$ cat src/rtl/wide_adder_pkg.sv
// Shared types and sizing helpers for the slice-sequential wide adder.
package wide_adder_pkg;

    localparam int STATE_W   = 2;
    localparam int DEF_WIDTH = 32;
    localparam int DEF_SLICE = 8;

    typedef enum logic [STATE_W-1:0] {
        IDLE = 2'd0,
        RUN  = 2'd1,
        DONE = 2'd2
    } state_t;

    function automatic int clog2(input int v);
        int r;
        r = 0;
        for (int x = v - 1; x > 0; x = x >> 1) begin
            r++;
        end
        return r;
    endfunction

    // Index counter needs at least one bit even when there is a single slice.
    function automatic int idx_width(input int n);
        return (clog2(n) < 1) ? 1 : clog2(n);
    endfunction

endpackage

$ cat src/rtl/carry_select_adder_4nbit.sv
// N-bit carry-select adder built from 4-bit blocks; purely combinational.
// Each block precomputes sums for carry 0 and 1 and the incoming carry selects.
module carry_select_adder_4nbit #(
    parameter int N = 8
) (
    input  logic [N-1:0] a,
    input  logic [N-1:0] b,
    input  logic         cin,
    output logic [N-1:0] sum,
    output logic         cout
);

    localparam int NB = N / 4;

    logic [NB:0] c;

    assign c[0] = cin;

    for (genvar g = 0; g < NB; g++) begin : g_blk
        logic [4:0] s0;
        logic [4:0] s1;
        assign s0 = {1'b0, a[4*g +: 4]} + {1'b0, b[4*g +: 4]};
        assign s1 = s0 + 5'd1;
        assign sum[4*g +: 4] = c[g] ? s1[3:0] : s0[3:0];
        assign c[g+1]        = c[g] ? s1[4]   : s0[4];
    end

    assign cout = c[NB];

endmodule

$ cat src/rtl/wide_adder_seq_ctrl.sv
// Adds two WIDTH-bit operands by reusing one SLICE-bit adder, LSB slice first.
// Latency: out_valid rises WIDTH/SLICE edges after the operand acceptance edge.
// Backpressure: result held in DONE until out_ready; in_ready low while busy.
module wide_adder_seq_ctrl
    import wide_adder_pkg::*;
#(
    parameter int WIDTH = DEF_WIDTH,
    parameter int SLICE = DEF_SLICE
) (
    input  logic             clk,
    input  logic             rst,
    input  logic             in_valid,
    output logic             in_ready,
    input  logic [WIDTH-1:0] a,
    input  logic [WIDTH-1:0] b,
    input  logic             cin,
    output logic             out_valid,
    input  logic             out_ready,
    output logic [WIDTH-1:0] sum,
    output logic             cout,
    output logic             busy
);

    localparam int NSLICE = WIDTH / SLICE;
    localparam int IDXW   = idx_width(NSLICE);
    localparam logic [IDXW-1:0] LAST = IDXW'(NSLICE - 1);

    state_t           state_q, state_d;
    logic [WIDTH-1:0] a_q, a_d;
    logic [WIDTH-1:0] b_q, b_d;
    logic [WIDTH-1:0] sum_q, sum_d;
    logic             carry_q, carry_d;
    logic             cout_q, cout_d;
    logic [IDXW-1:0]  idx_q, idx_d;

    logic [SLICE-1:0] slice_sum;
    logic             slice_cout;
    logic [WIDTH-1:0] a_shift;
    logic [WIDTH-1:0] b_shift;
    logic [WIDTH-1:0] sum_shift;

    carry_select_adder_4nbit #(
        .N (SLICE)
    ) u_slice (
        .a    (a_q[SLICE-1:0]),
        .b    (b_q[SLICE-1:0]),
        .cin  (carry_q),
        .sum  (slice_sum),
        .cout (slice_cout)
    );

    // New slice enters at the top so slice 0 lands at the bottom after NSLICE shifts.
    if (NSLICE == 1) begin : g_one
        assign a_shift   = '0;
        assign b_shift   = '0;
        assign sum_shift = slice_sum;
    end else begin : g_multi
        assign a_shift   = {{SLICE{1'b0}}, a_q[WIDTH-1:SLICE]};
        assign b_shift   = {{SLICE{1'b0}}, b_q[WIDTH-1:SLICE]};
        assign sum_shift = {slice_sum, sum_q[WIDTH-1:SLICE]};
    end

    always_comb begin
        state_d = state_q;
        a_d     = a_q;
        b_d     = b_q;
        sum_d   = sum_q;
        carry_d = carry_q;
        cout_d  = cout_q;
        idx_d   = idx_q;
        case (state_q)
            IDLE: begin
                if (in_valid) begin
                    a_d     = a;
                    b_d     = b;
                    carry_d = cin;
                    idx_d   = '0;
                    state_d = RUN;
                end
            end
            RUN: begin
                sum_d   = sum_shift;
                a_d     = a_shift;
                b_d     = b_shift;
                carry_d = slice_cout;
                idx_d   = idx_q + 1'b1;
                if (idx_q == LAST) begin
                    cout_d  = slice_cout;
                    state_d = DONE;
                end
            end
            DONE: begin
                if (out_ready) begin
                    state_d = IDLE;
                end
            end
            default: state_d = IDLE;
        endcase
    end

    always_ff @(posedge clk or posedge rst) begin
        if (rst) begin
            state_q <= IDLE;
            a_q     <= '0;
            b_q     <= '0;
            sum_q   <= '0;
            carry_q <= 1'b0;
            cout_q  <= 1'b0;
            idx_q   <= '0;
        end else begin
            state_q <= state_d;
            a_q     <= a_d;
            b_q     <= b_d;
            sum_q   <= sum_d;
            carry_q <= carry_d;
            cout_q  <= cout_d;
            idx_q   <= idx_d;
        end
    end

    assign in_ready  = (state_q == IDLE);
    assign out_valid = (state_q == DONE);
    assign busy      = (state_q == RUN) || (state_q == DONE);
    assign sum       = sum_q;
    assign cout      = cout_q;

endmodule

$ cat config.mk
export PLATFORM = ihp-sg13g2
export DESIGN_NAME = wide_adder_seq_ctrl
export DESIGN_NICKNAME = d
export VERILOG_FILES = /design/src/rtl/wide_adder_pkg.sv /design/src/rtl/carry_select_adder_4nbit.sv /design/src/rtl/wide_adder_seq_ctrl.sv
export SDC_FILE = /design/constraint.sdc
export NUM_CORES = 1
export LEC_CHECK = 0
export ABC_AREA = 1
export BUFFER_PORTS_ARGS = -buffer_cell sg13g2_buf_2
export CAP_MARGIN = 20
export CELL_PAD_IN_SITES_DETAIL_PLACEMENT = 1
export CELL_PAD_IN_SITES_GLOBAL_PLACEMENT = 1
export CORE_MARGIN = 18
export CORE_UTILIZATION = 44
export CTS_CLUSTER_SIZE = 4
export DETAILED_ROUTE_END_ITERATION = 12
export GPL_TIMING_DRIVEN = 0
export PLACE_DENSITY_LB_ADDON = 0.1
export SLEW_MARGIN = 20
export SYNTH_ARGS = -nofsm -noshare
export SYNTH_HDL_FRONTEND = slang
export SYNTH_SLANG_ARGS = --single-unit
$ cat constraint.sdc
create_clock -name clk -period 2.6 [get_ports clk]
set_input_delay 0.39 -clock clk [delete_from_list [all_inputs] [get_ports clk]]
set_output_delay 0.39 -clock clk [all_outputs]
set_load 0.01 [all_outputs]
---- After elaboration in Yosys (flattened, before gate mapping) ----
Cells that the tools add are included.
operators by class
  add/subtract/negate cells ............... 5
  eq/ne operators ......................... 6
  mux-type cells .......................... 16
  reductions and logical operators ........ 6
operators by type and width
  cell                   count
  $pmux W32 S2           2
  $mux W32               2
  $add A4 B4 Y5          2
  $add A5 B1 Y5 const B  2
  $mux W2                4
  $mux W4                2
  $pmux W2 S3            1
  $eq A2 B2 Y1 const B   2
  $ne A2 B2 Y1 const B   2
  $pmux W2 S2            1
  $reduce_and A2 Y1      2
  $mux W1                3
  $reduce_and A3 Y1      1
  $add A2 B1 Y2 const B  1
  $eq A2 B1 Y1 const B   1
  $logic_not A2 Y1       1
  $ne A2 B1 Y1 const B   1
  $pmux W1 S2            1
  $reduce_bool A2 Y1     1
  $logic_or A1 B1 Y1     1
word-level totals
  flip-flop bits (word level) ............. 102
  output and inout port bits .............. 36
  word-level logic and storage cells ...... 40

---- Depth between registers and ports, before layout ----
Gate-level depths: netlist of run 1.
  word-level depth ........................ 5
  depth in mapped cells ................... 13
  mapped depth without buffers ............ 13

---- Modules after synthesis ----
A second synthesis of run 1 with hierarchy kept.
second synthesis, totals
  cells, all modules ...................... 623
  area, all modules ....................... 9817.7 um2
modules (own cells, without submodules)
  module                    times used  cells each  area each (um2)  seq. area each (um2)
  wide_adder_seq_ctrl       1           561         9202.6           4996.9
  carry_select_adder_4nbit  1           62          615.1            0.0

---- Worst setup path after synthesis of run 1 ----
OpenSTA, ideal clock, no wires.
  kind .................................... register to register
  start ................................... register b_q[2]
  end ..................................... register sum_q[31] (netlist: sum[31])
  library setup time ...................... 0.122 ns
  data arrival time ....................... 1.004 ns
  setup slack ............................. 1.474 ns
  stages on the path, launching flop included .. 13
  buffers on the path ..................... 0
  clock period less this slack ............ 1.126 ns
  cells stage by stage .................... dfrbpq_1 xor2_1 nand3_1 nand2_2 nand2_2 nand2_2 nand2_2 nand2_2 nand2_2 nor2b_2 nand2_2 xor2_1 a21oi_2
on the way
  word-level cells in the longest chain between the ends .. 4
RTL lines
  element                 line                            text
  from (decl)             wide_adder_seq_ctrl.sv:30       logic [WIDTH-1:0] b_q, b_d;
  from (signal assigned)  wide_adder_seq_ctrl.sv:105      b_q <= '0;
  from (signal assigned)  wide_adder_seq_ctrl.sv:113      b_q <= b_d;
  $add A4 B4 Y5 *         carry_select_adder_4nbit.sv:22  assign s0 = {1'b0, a[4*g +: 4]} + {1'b0, b[4*g +: 4]};
  $add A5 B1 Y5           carry_select_adder_4nbit.sv:23  assign s1 = s0 + 5'd1;
  $mux W1 *               carry_select_adder_4nbit.sv:25  assign c[g+1] = c[g] ? s1[4] : s0[4];
  $mux W4 *               carry_select_adder_4nbit.sv:24  assign sum[4*g +: 4] = c[g] ? s1[3:0] : s0[3:0];
  to (signal assigned)    wide_adder_seq_ctrl.sv:114      sum_q <= sum_d;
  to (decl)               wide_adder_seq_ctrl.sv:31       logic [WIDTH-1:0] sum_q, sum_d;
Mark *: on every way between the ends. The rest lies on a longest branch, timed or not.
A chain may end at the register's enable or synchronous reset.

---- Worst setup path in the final report of run 1 ----
  start ................................... register state_q[0]
  end ..................................... output port busy
on the way
  word-level cells in the longest chain between the ends .. 2
RTL lines
  element                                       line                        text
  from (decl)                                   wide_adder_seq_ctrl.sv:28   state_t state_q, state_d;
  from (signal assigned)                        wide_adder_seq_ctrl.sv:111  state_q <= state_d;
  $eq A2 B1 Y1 or $eq A2 B2 Y1 (tied branches)  wide_adder_seq_ctrl.sv:123  assign busy = (state_q == RUN) || (state_q == DONE);
  $logic_or A1 B1 Y1 *                          wide_adder_seq_ctrl.sv:123
  to (decl)                                     wide_adder_seq_ctrl.sv:21   output logic busy
Marked as above.

==> metrics, run 1 <==
status=finished, violations left; failing checks=fanout limit; setup bufs post-CTS=0; grt total ovfl=0; CORE AREA=0.0191 sq mm; Synth area leader=dfrbpq_1; Hold Fails Final Rpt=0; Clock Tree Buf Depth=2; Initial Util=45.5%; worst path required time=2210 ps; Slew HR=89.1%; most frequent cell after synthesis=dfrbpq_1; crit-path cells=inv_1, nor2_1, buf_2, inv_1, buf_1, nand2_1, buf_2; port bufs=104; sequential fraction of the synthesis area=57.6%; Critical Path Fanout Max=8; Worst Reg2Reg Path Length in Cells=7; Tap Cells=0; endpoint type of the worst setup path=primary output; DR WL/cell=29.6 um; Post-synth top cells=dfrbpq_1 (102), a21oi_1 (78), nand2_1 (68); CTS tree=built; # clock sinks=102; Slew Viols, Final=0; Arr. time, crit path=1210 ps; crit-path leading delay family=buffers and inverters; Mapped Area=0.00868 sq mm; top cell type's share of synthesized area=57.6%; number of DRC markers in iteration 0=172; routed wire length=20.5 mm; Die ar.=0.0311 sq mm; final antenna-violating net count=0; maximum vdd drop=16.0 mV; Worst Tran Pin Value=274 ps; Fillers=1283; Die X=176 um; fin crit share=61.6%; number of global-route vias before repair=4368; Layout Cells excl Fill=693; Die Height=176 um; static leakage power=0.520 uW; DRC=0; synthesized flop and latch total=102; All-Layer GR Usage=9.09%; hold buffers post-CTS=0; cells after synthesis=517; H-tree levels=4; PD cells=707 mW/mm^2; Multi-input gate area=0.00321 sq mm; critical path type=register to primary output; Hold Path Class=input port to register; clock skew=4.05 ps; maxcap violations=0; Yosys cell types=21; first-pass GRT wire length=31.4 mm; crit-path max cell delay=180 ps; reg2reg end=b_q[5]; area delta synth->final=23.9%; routed via count=3979; final net count=754; post-synth net total=586; row cnt=36; largest net degree at the start of global routing=17; Finished Core Util=56.4%; CTS clock-pin slew for the worst setup and hold paths=30 ps; # IOs=105; initial antenna violation count=0; Via density=5.74; post-cts sizing count=0; setup_tns=0 ps; Max Fclk=624 MHz; # diodes=0; Worst Hold End=state_q[1]; Worst path slowest cell=dfrbpq_1; synth top area cells=dfrbpq_1 (58%), a21oi_1 (8.2%), nand2_1 (5.7%), o21ai_1 (5.5%), mux2_1 (5.0%); r2r setup slk=1020 ps; Post-DP HPWL=16.4 mm; Final setup viols=0; dpl cells=666; Buffers & Inverters on Critical Path=5; pins over their fanout limit=1; drt pass-1 iters=4; Placer Congestion=0.541; RSZ-0062 raised after global routing=false; CP startpoint kind=register; Hold Path Depth=2; Mean Syn Cell Area=16.8 sq um; top_reg_cell synth=dfrbpq_1; worst r2r src=state_q[0]; Num CTS Buffers=17; WP depth=7; Worst Hold Launch=out_ready; Final Critical Period=1600 ps; Root Driver=buf_8; Clk Latency, worst-skew pair=290 ps; Ys Warns=1; register area=0.00500 sq mm; fraction of layout cells with a size suffix above 1=19.9%
==> power breakdown <==
part | total (uW) | switching (uW) | internal [uW]
Sequential | 3470 | 263 | 3210
Combinational | 2720 | 1600 | 1120
Clock | 1400 | 471 | 932
Total | 7600 | 2340 | 5260
==> metrics by stage <==
step	worst slack, ps	total power, uW	hold WS (ps)	area (sq um)
floorplan	247	5210	264	8680
global placement	-522	5950	275	9620
detailed placement	784	6200	288	9950
CTS	970	7650	222	10800
global route	852	8070	220	10800
finish	998	7600	242	10800
==> layout make-up <==
cell class / count / area share, %
clock inverter: 10 / 0.506
timing repair buffer: 149 / 11.8
multi-input combinational: 339 / 29.9
sequential: 102 / 46.5
clock buffer: 17 / 6.97
buffer: 28 / 1.96
inverter: 48 / 2.43
==> worst reg2reg max path, delay by kind of cell, from the launching register on <==
family / cells / stage delay (ps)
compound gates: 2 / 320
buf+inv: 5 / 940
flops: 1 / 190
==> how the worst max path moves through the flow <==
| stage | start | to | slack, ps |
|---|---|---|---|
| floorplan | rst | a_q[0] | 250 |
| global placement | rst | a_q[13] | -520 |
| detailed placement | in_valid | b_q[5] | 780 |
| CTS | state_q[0] | b_q[5] | 970 |
| global route | state_q[0] | b_q[5] | 850 |
| finish | state_q[0] | busy | 1000 |
==> placed cells by master (no fill, tap or decap), drive strengths merged <==
| cell type | netlist | routed |
|---|---|---|
| a21oi | 79 | 79 |
| mux2 | 24 | 24 |
| xnor2 | 9 | 9 |
| dfrbpq | 102 | 102 |
| xor2 | 8 | 8 |
| nor3 | 2 | 2 |
| nand4 | 1 | 1 |
| nor2 | 47 | 47 |
| nand3 | 3 | 3 |
| inv | 48 | 58 |
| nor2b | 3 | 3 |
| nand2 | 76 | 76 |
| o21ai | 53 | 53 |
| or2 | 1 | 1 |
| buf | 28 | 194 |
| nand2b | 33 | 33 |
==> layer usage <==
metal   global-route usage [%]  wire length (um)  up-vias
Metal1                       -                 -     2105
Metal2                    24.8             11900     1833
Metal5                       0                 0        -
Metal4                       0               325        0
Metal3                    13.0              8320       41
==> logic make-up (layout without fill, tap and decap cells) <==
group                     count (synthesis)  after routing  synth area share [%]
AOI/OAI and AO/OA                       132            132                  13.9
buffers and inverters                    76            252                  5.43
muxes                                    24             24                  5.02
DFF                                     102            102                  57.6
and+or+nand+nor                         166            166                  15.3
xor gates and xnor gates                 17             17                  2.84
==> sequential cells by signal (all words and copies together), names as in the netlist <==
register / flops
carry_q: 1
sum: 32
cout: 1
idx_q: 2
a_q: 32
state_q: 2
b_q: 32
Note: power is estimated with default switching activity, not from simulation.
==> run 2: changes to the inputs <==
--- a/config.mk
+++ b/config.mk
@@ -5,7 +5,7 @@
 export SDC_FILE = /design/constraint.sdc
 export NUM_CORES = 1
 export LEC_CHECK = 0
-export ABC_AREA = 1
+export ABC_AREA = 0
 export BUFFER_PORTS_ARGS = -buffer_cell sg13g2_buf_2
 export CAP_MARGIN = 20
 export CELL_PAD_IN_SITES_DETAIL_PLACEMENT = 1
==> constraint.sdc (replaced) <==
create_clock -name clk -period 1.5 [get_ports clk]
set_input_delay 0.225 -clock clk [delete_from_list [all_inputs] [get_ports clk]]
set_output_delay 0.225 -clock clk [all_outputs]
set_load 0.01 [all_outputs]
==> run 2 against run 1 <==
Against the previous run: the flow still finishes with violations (fanout limit); largest cell class unchanged; critical path depth increased by 2; global-route usage decreased by 0.35 points; critical path type is now register to register; non-clock buffer count increased by 23; area after synthesis increased by 1.2%; sequential power increased by 68%; total power increased by 69%; wire length decreased by 3.6%; critical endpoint is now carry_q.
==> metrics, run 2 <==
largest net degree at the start of global routing=17; maximum vdd drop=12.3 mV; # IOs=105; Sw Ratio=28.0%; Worst Hold End=state_q[1]; Seq pwr share=45.5%; Final setup viols=0; CP startpoint kind=register; worst setup margin=4.11 ps; Worst Hold Launch=out_ready; initial antenna violation count=0; Mapped Area=0.00879 sq mm; synthesized flop and latch total=102; critical path type=register to register; final net count=741; H-tree levels=4; Hold Path Depth=2; Comb power frac=35.2%; status=finished, violations left; RSZ-0062 raised after global routing=true; pins over their fanout limit=1; worst path required time=1680 ps; failing checks=fanout limit; number of global-route vias before repair=4293; # clock sinks=102; Psw=3590 uW; Die ar.=0.0314 sq mm; reg2reg end=carry_q; endpoint type of the worst setup path=register; Initial Util=44.7%; Worst Reg2Reg Path Length in Cells=9; routed via count=3972; clock skew=4.95 ps; Post-DP HPWL=15.7 mm; CTS tree=built; final antenna-violating net count=0; setup_tns=0 ps; row cnt=37; top cell type's share of synthesized area=56.9%; static leakage power=0.547 uW; Slew Viols, Final=0; Hold Fails Final Rpt=0; post-synth net total=559; pre-CTS WS=-383 ps; synth top area cells=dfrbpq_1 (57%), o21ai_1 (6.9%), and2_1 (5.6%), mux2_1 (5.4%), nand2_1 (5.3%); Clk pwr share=19.2%; Tap Cells=0; routed wire length=19.8 mm; Finished Core Util=56.5%; CORE AREA=0.0197 sq mm; maxcap violations=0; Mean Syn Cell Area=17.9 sq um; port bufs=104; hold slack=75.0 ps; Hold Path Class=input port to register; Via density=5.84; fraction of layout cells with a size suffix above 1=24.0%; Ys Warns=1; All-Layer GR Usage=8.74%; Worst path slowest cell=nand4_1; commonest non-fill, non-tap cells in the layout=buf_2 (116), dfrbpq_1 (100), o21ai_1 (67); Yosys cell types=24; crit-path max cell delay=200 ps; Arr. time, crit path=1680 ps; fin crit share=99.7%; Root Driver=buf_8; Final Critical Period=1500 ps; cells after synthesis=490; Synth area leader=dfrbpq_1; Post-synth top cells=dfrbpq_1 (102), o21ai_1 (67), nand2_1 (64); Placer Congestion=0.515; number of DRC markers in iteration 0=165; top_reg_cell synth=dfrbpq_1; Clk Latency, worst-skew pair=300 ps; Clock Tree Buf Depth=2; Worst Tran Pin Value=266 ps; grt total ovfl=0; commonest non-fill, non-tap cell in the layout=buf_2; P_int=9220 uW; PD cells=1150 mW/mm^2; sequential fraction of the synthesis area=56.9%; hold buffers post-CTS=0; Die X=177 um; Max Fclk=668 MHz; first-pass GRT wire length=30.7 mm; crit-path cells=buf_8, xor2_1, nand4_1, o21ai_1, a21oi_2, or2_1, a221oi_1, buf_2, a21o_1; Num CTS Buffers=17; area delta synth->final=26.6%; worst r2r src=a_q[0]; Die Height=177 um; r2r setup slk=4 ps; CTS clock-pin slew for the worst setup and hold paths=30 ps; Critical Path Fanout Max=4; most frequent cell after synthesis=dfrbpq_1; drt pass-1 iters=4; DR WL/cell=29.1 um; # diodes=0; DRC=0; Slew HR=89.4%
## run 2: how the worst max path moves through the flow
| stage | cells past startpoint | startpoint | to |
|---|---|---|---|
| CTS | 7 | state_q[1] | busy |
| finish | 9 | a_q[0] | carry_q |
| global route | 9 | a_q[0] | carry_q |
| floorplan | 1 | rst | a_q[0] |
| global placement | 2 | rst | a_q[18] |
| detailed placement | 11 | state_q[0] | a_q[18] |
## run 2: metrics by stage
step / power (uW) / cell area [sq um] / cells
2_1_floorplan: 8530 / 8790 / 490
3_3_place_gp: 9660 / 9730 / 594
3_5_place_dp: 10100 / 10100 / 641
4_1_cts: 12700 / 11000 / 669
5_1_grt: 13600 / 11100 / 680
6_report: 12800 / 11100 / 680
## run 2: power groups by stage
stage,clock network [uW],logic (uW),registers (uW)
2_1_floorplan,0,2700,5830
3_3_place_gp,0,3830,5830
3_5_place_dp,0,4200,5870
4_1_cts,2500,4390,5840
5_1_grt,2610,5020,5940
6_report,2460,4510,5830
## run 2: kinds of logic after synthesis
logic type             share of synthesized area, %
AO/OA/AOI/OAI                                  15.7
XOR/XNOR                                       2.97
buffers and inverters                          5.99
flip-flops                                     56.9
multiplexers                                   5.37
AND/OR/NAND/NOR                                13.1
## run 2: metal layers
metal,routed length (um),vias to the layer above,share of wire (%),track usage (%)
Metal5,0,-,0,0
Metal1,-,2106,-,-
Metal3,8300,43,42,13.0
Metal2,11200,1823,57,23.1
Metal4,257,0,1.3,0.0144
## run 2: repair_timing
| item | 4_1_cts | 5_1_grt |
|---|---|---|
| pin swaps | 1 | 6 |
| gates resized for setup | 29 | 14 |
| setup endpoints to repair | 82 | 53 |
| setup buffers | 2 | 11 |
| cloned | 0 | 0 |
## run 2: critical path: cells and delay by family (launching register included)
| kind | cells | cell delay (ps) |
|---|---|---|
| AOI/OAI and AO/OA | 4 | 480 |
| xor gates and xnor gates | 1 | 160 |
| buffers and inverters | 2 | 210 |
| DFF | 1 | 190 |
| and+or+nand+nor | 2 | 340 |
## run 2: layout make-up
cell class | instances | area [sq um]
Buffer | 36 | 408
Multi-Input combinational cell | 329 | 3270
Clock buffer | 17 | 749
Fill cell | 1306 | 8550
Clock inverter | 10 | 54.4
Timing Repair Buffer | 164 | 1520
Sequential cell | 102 | 5000
Inverter | 22 | 123
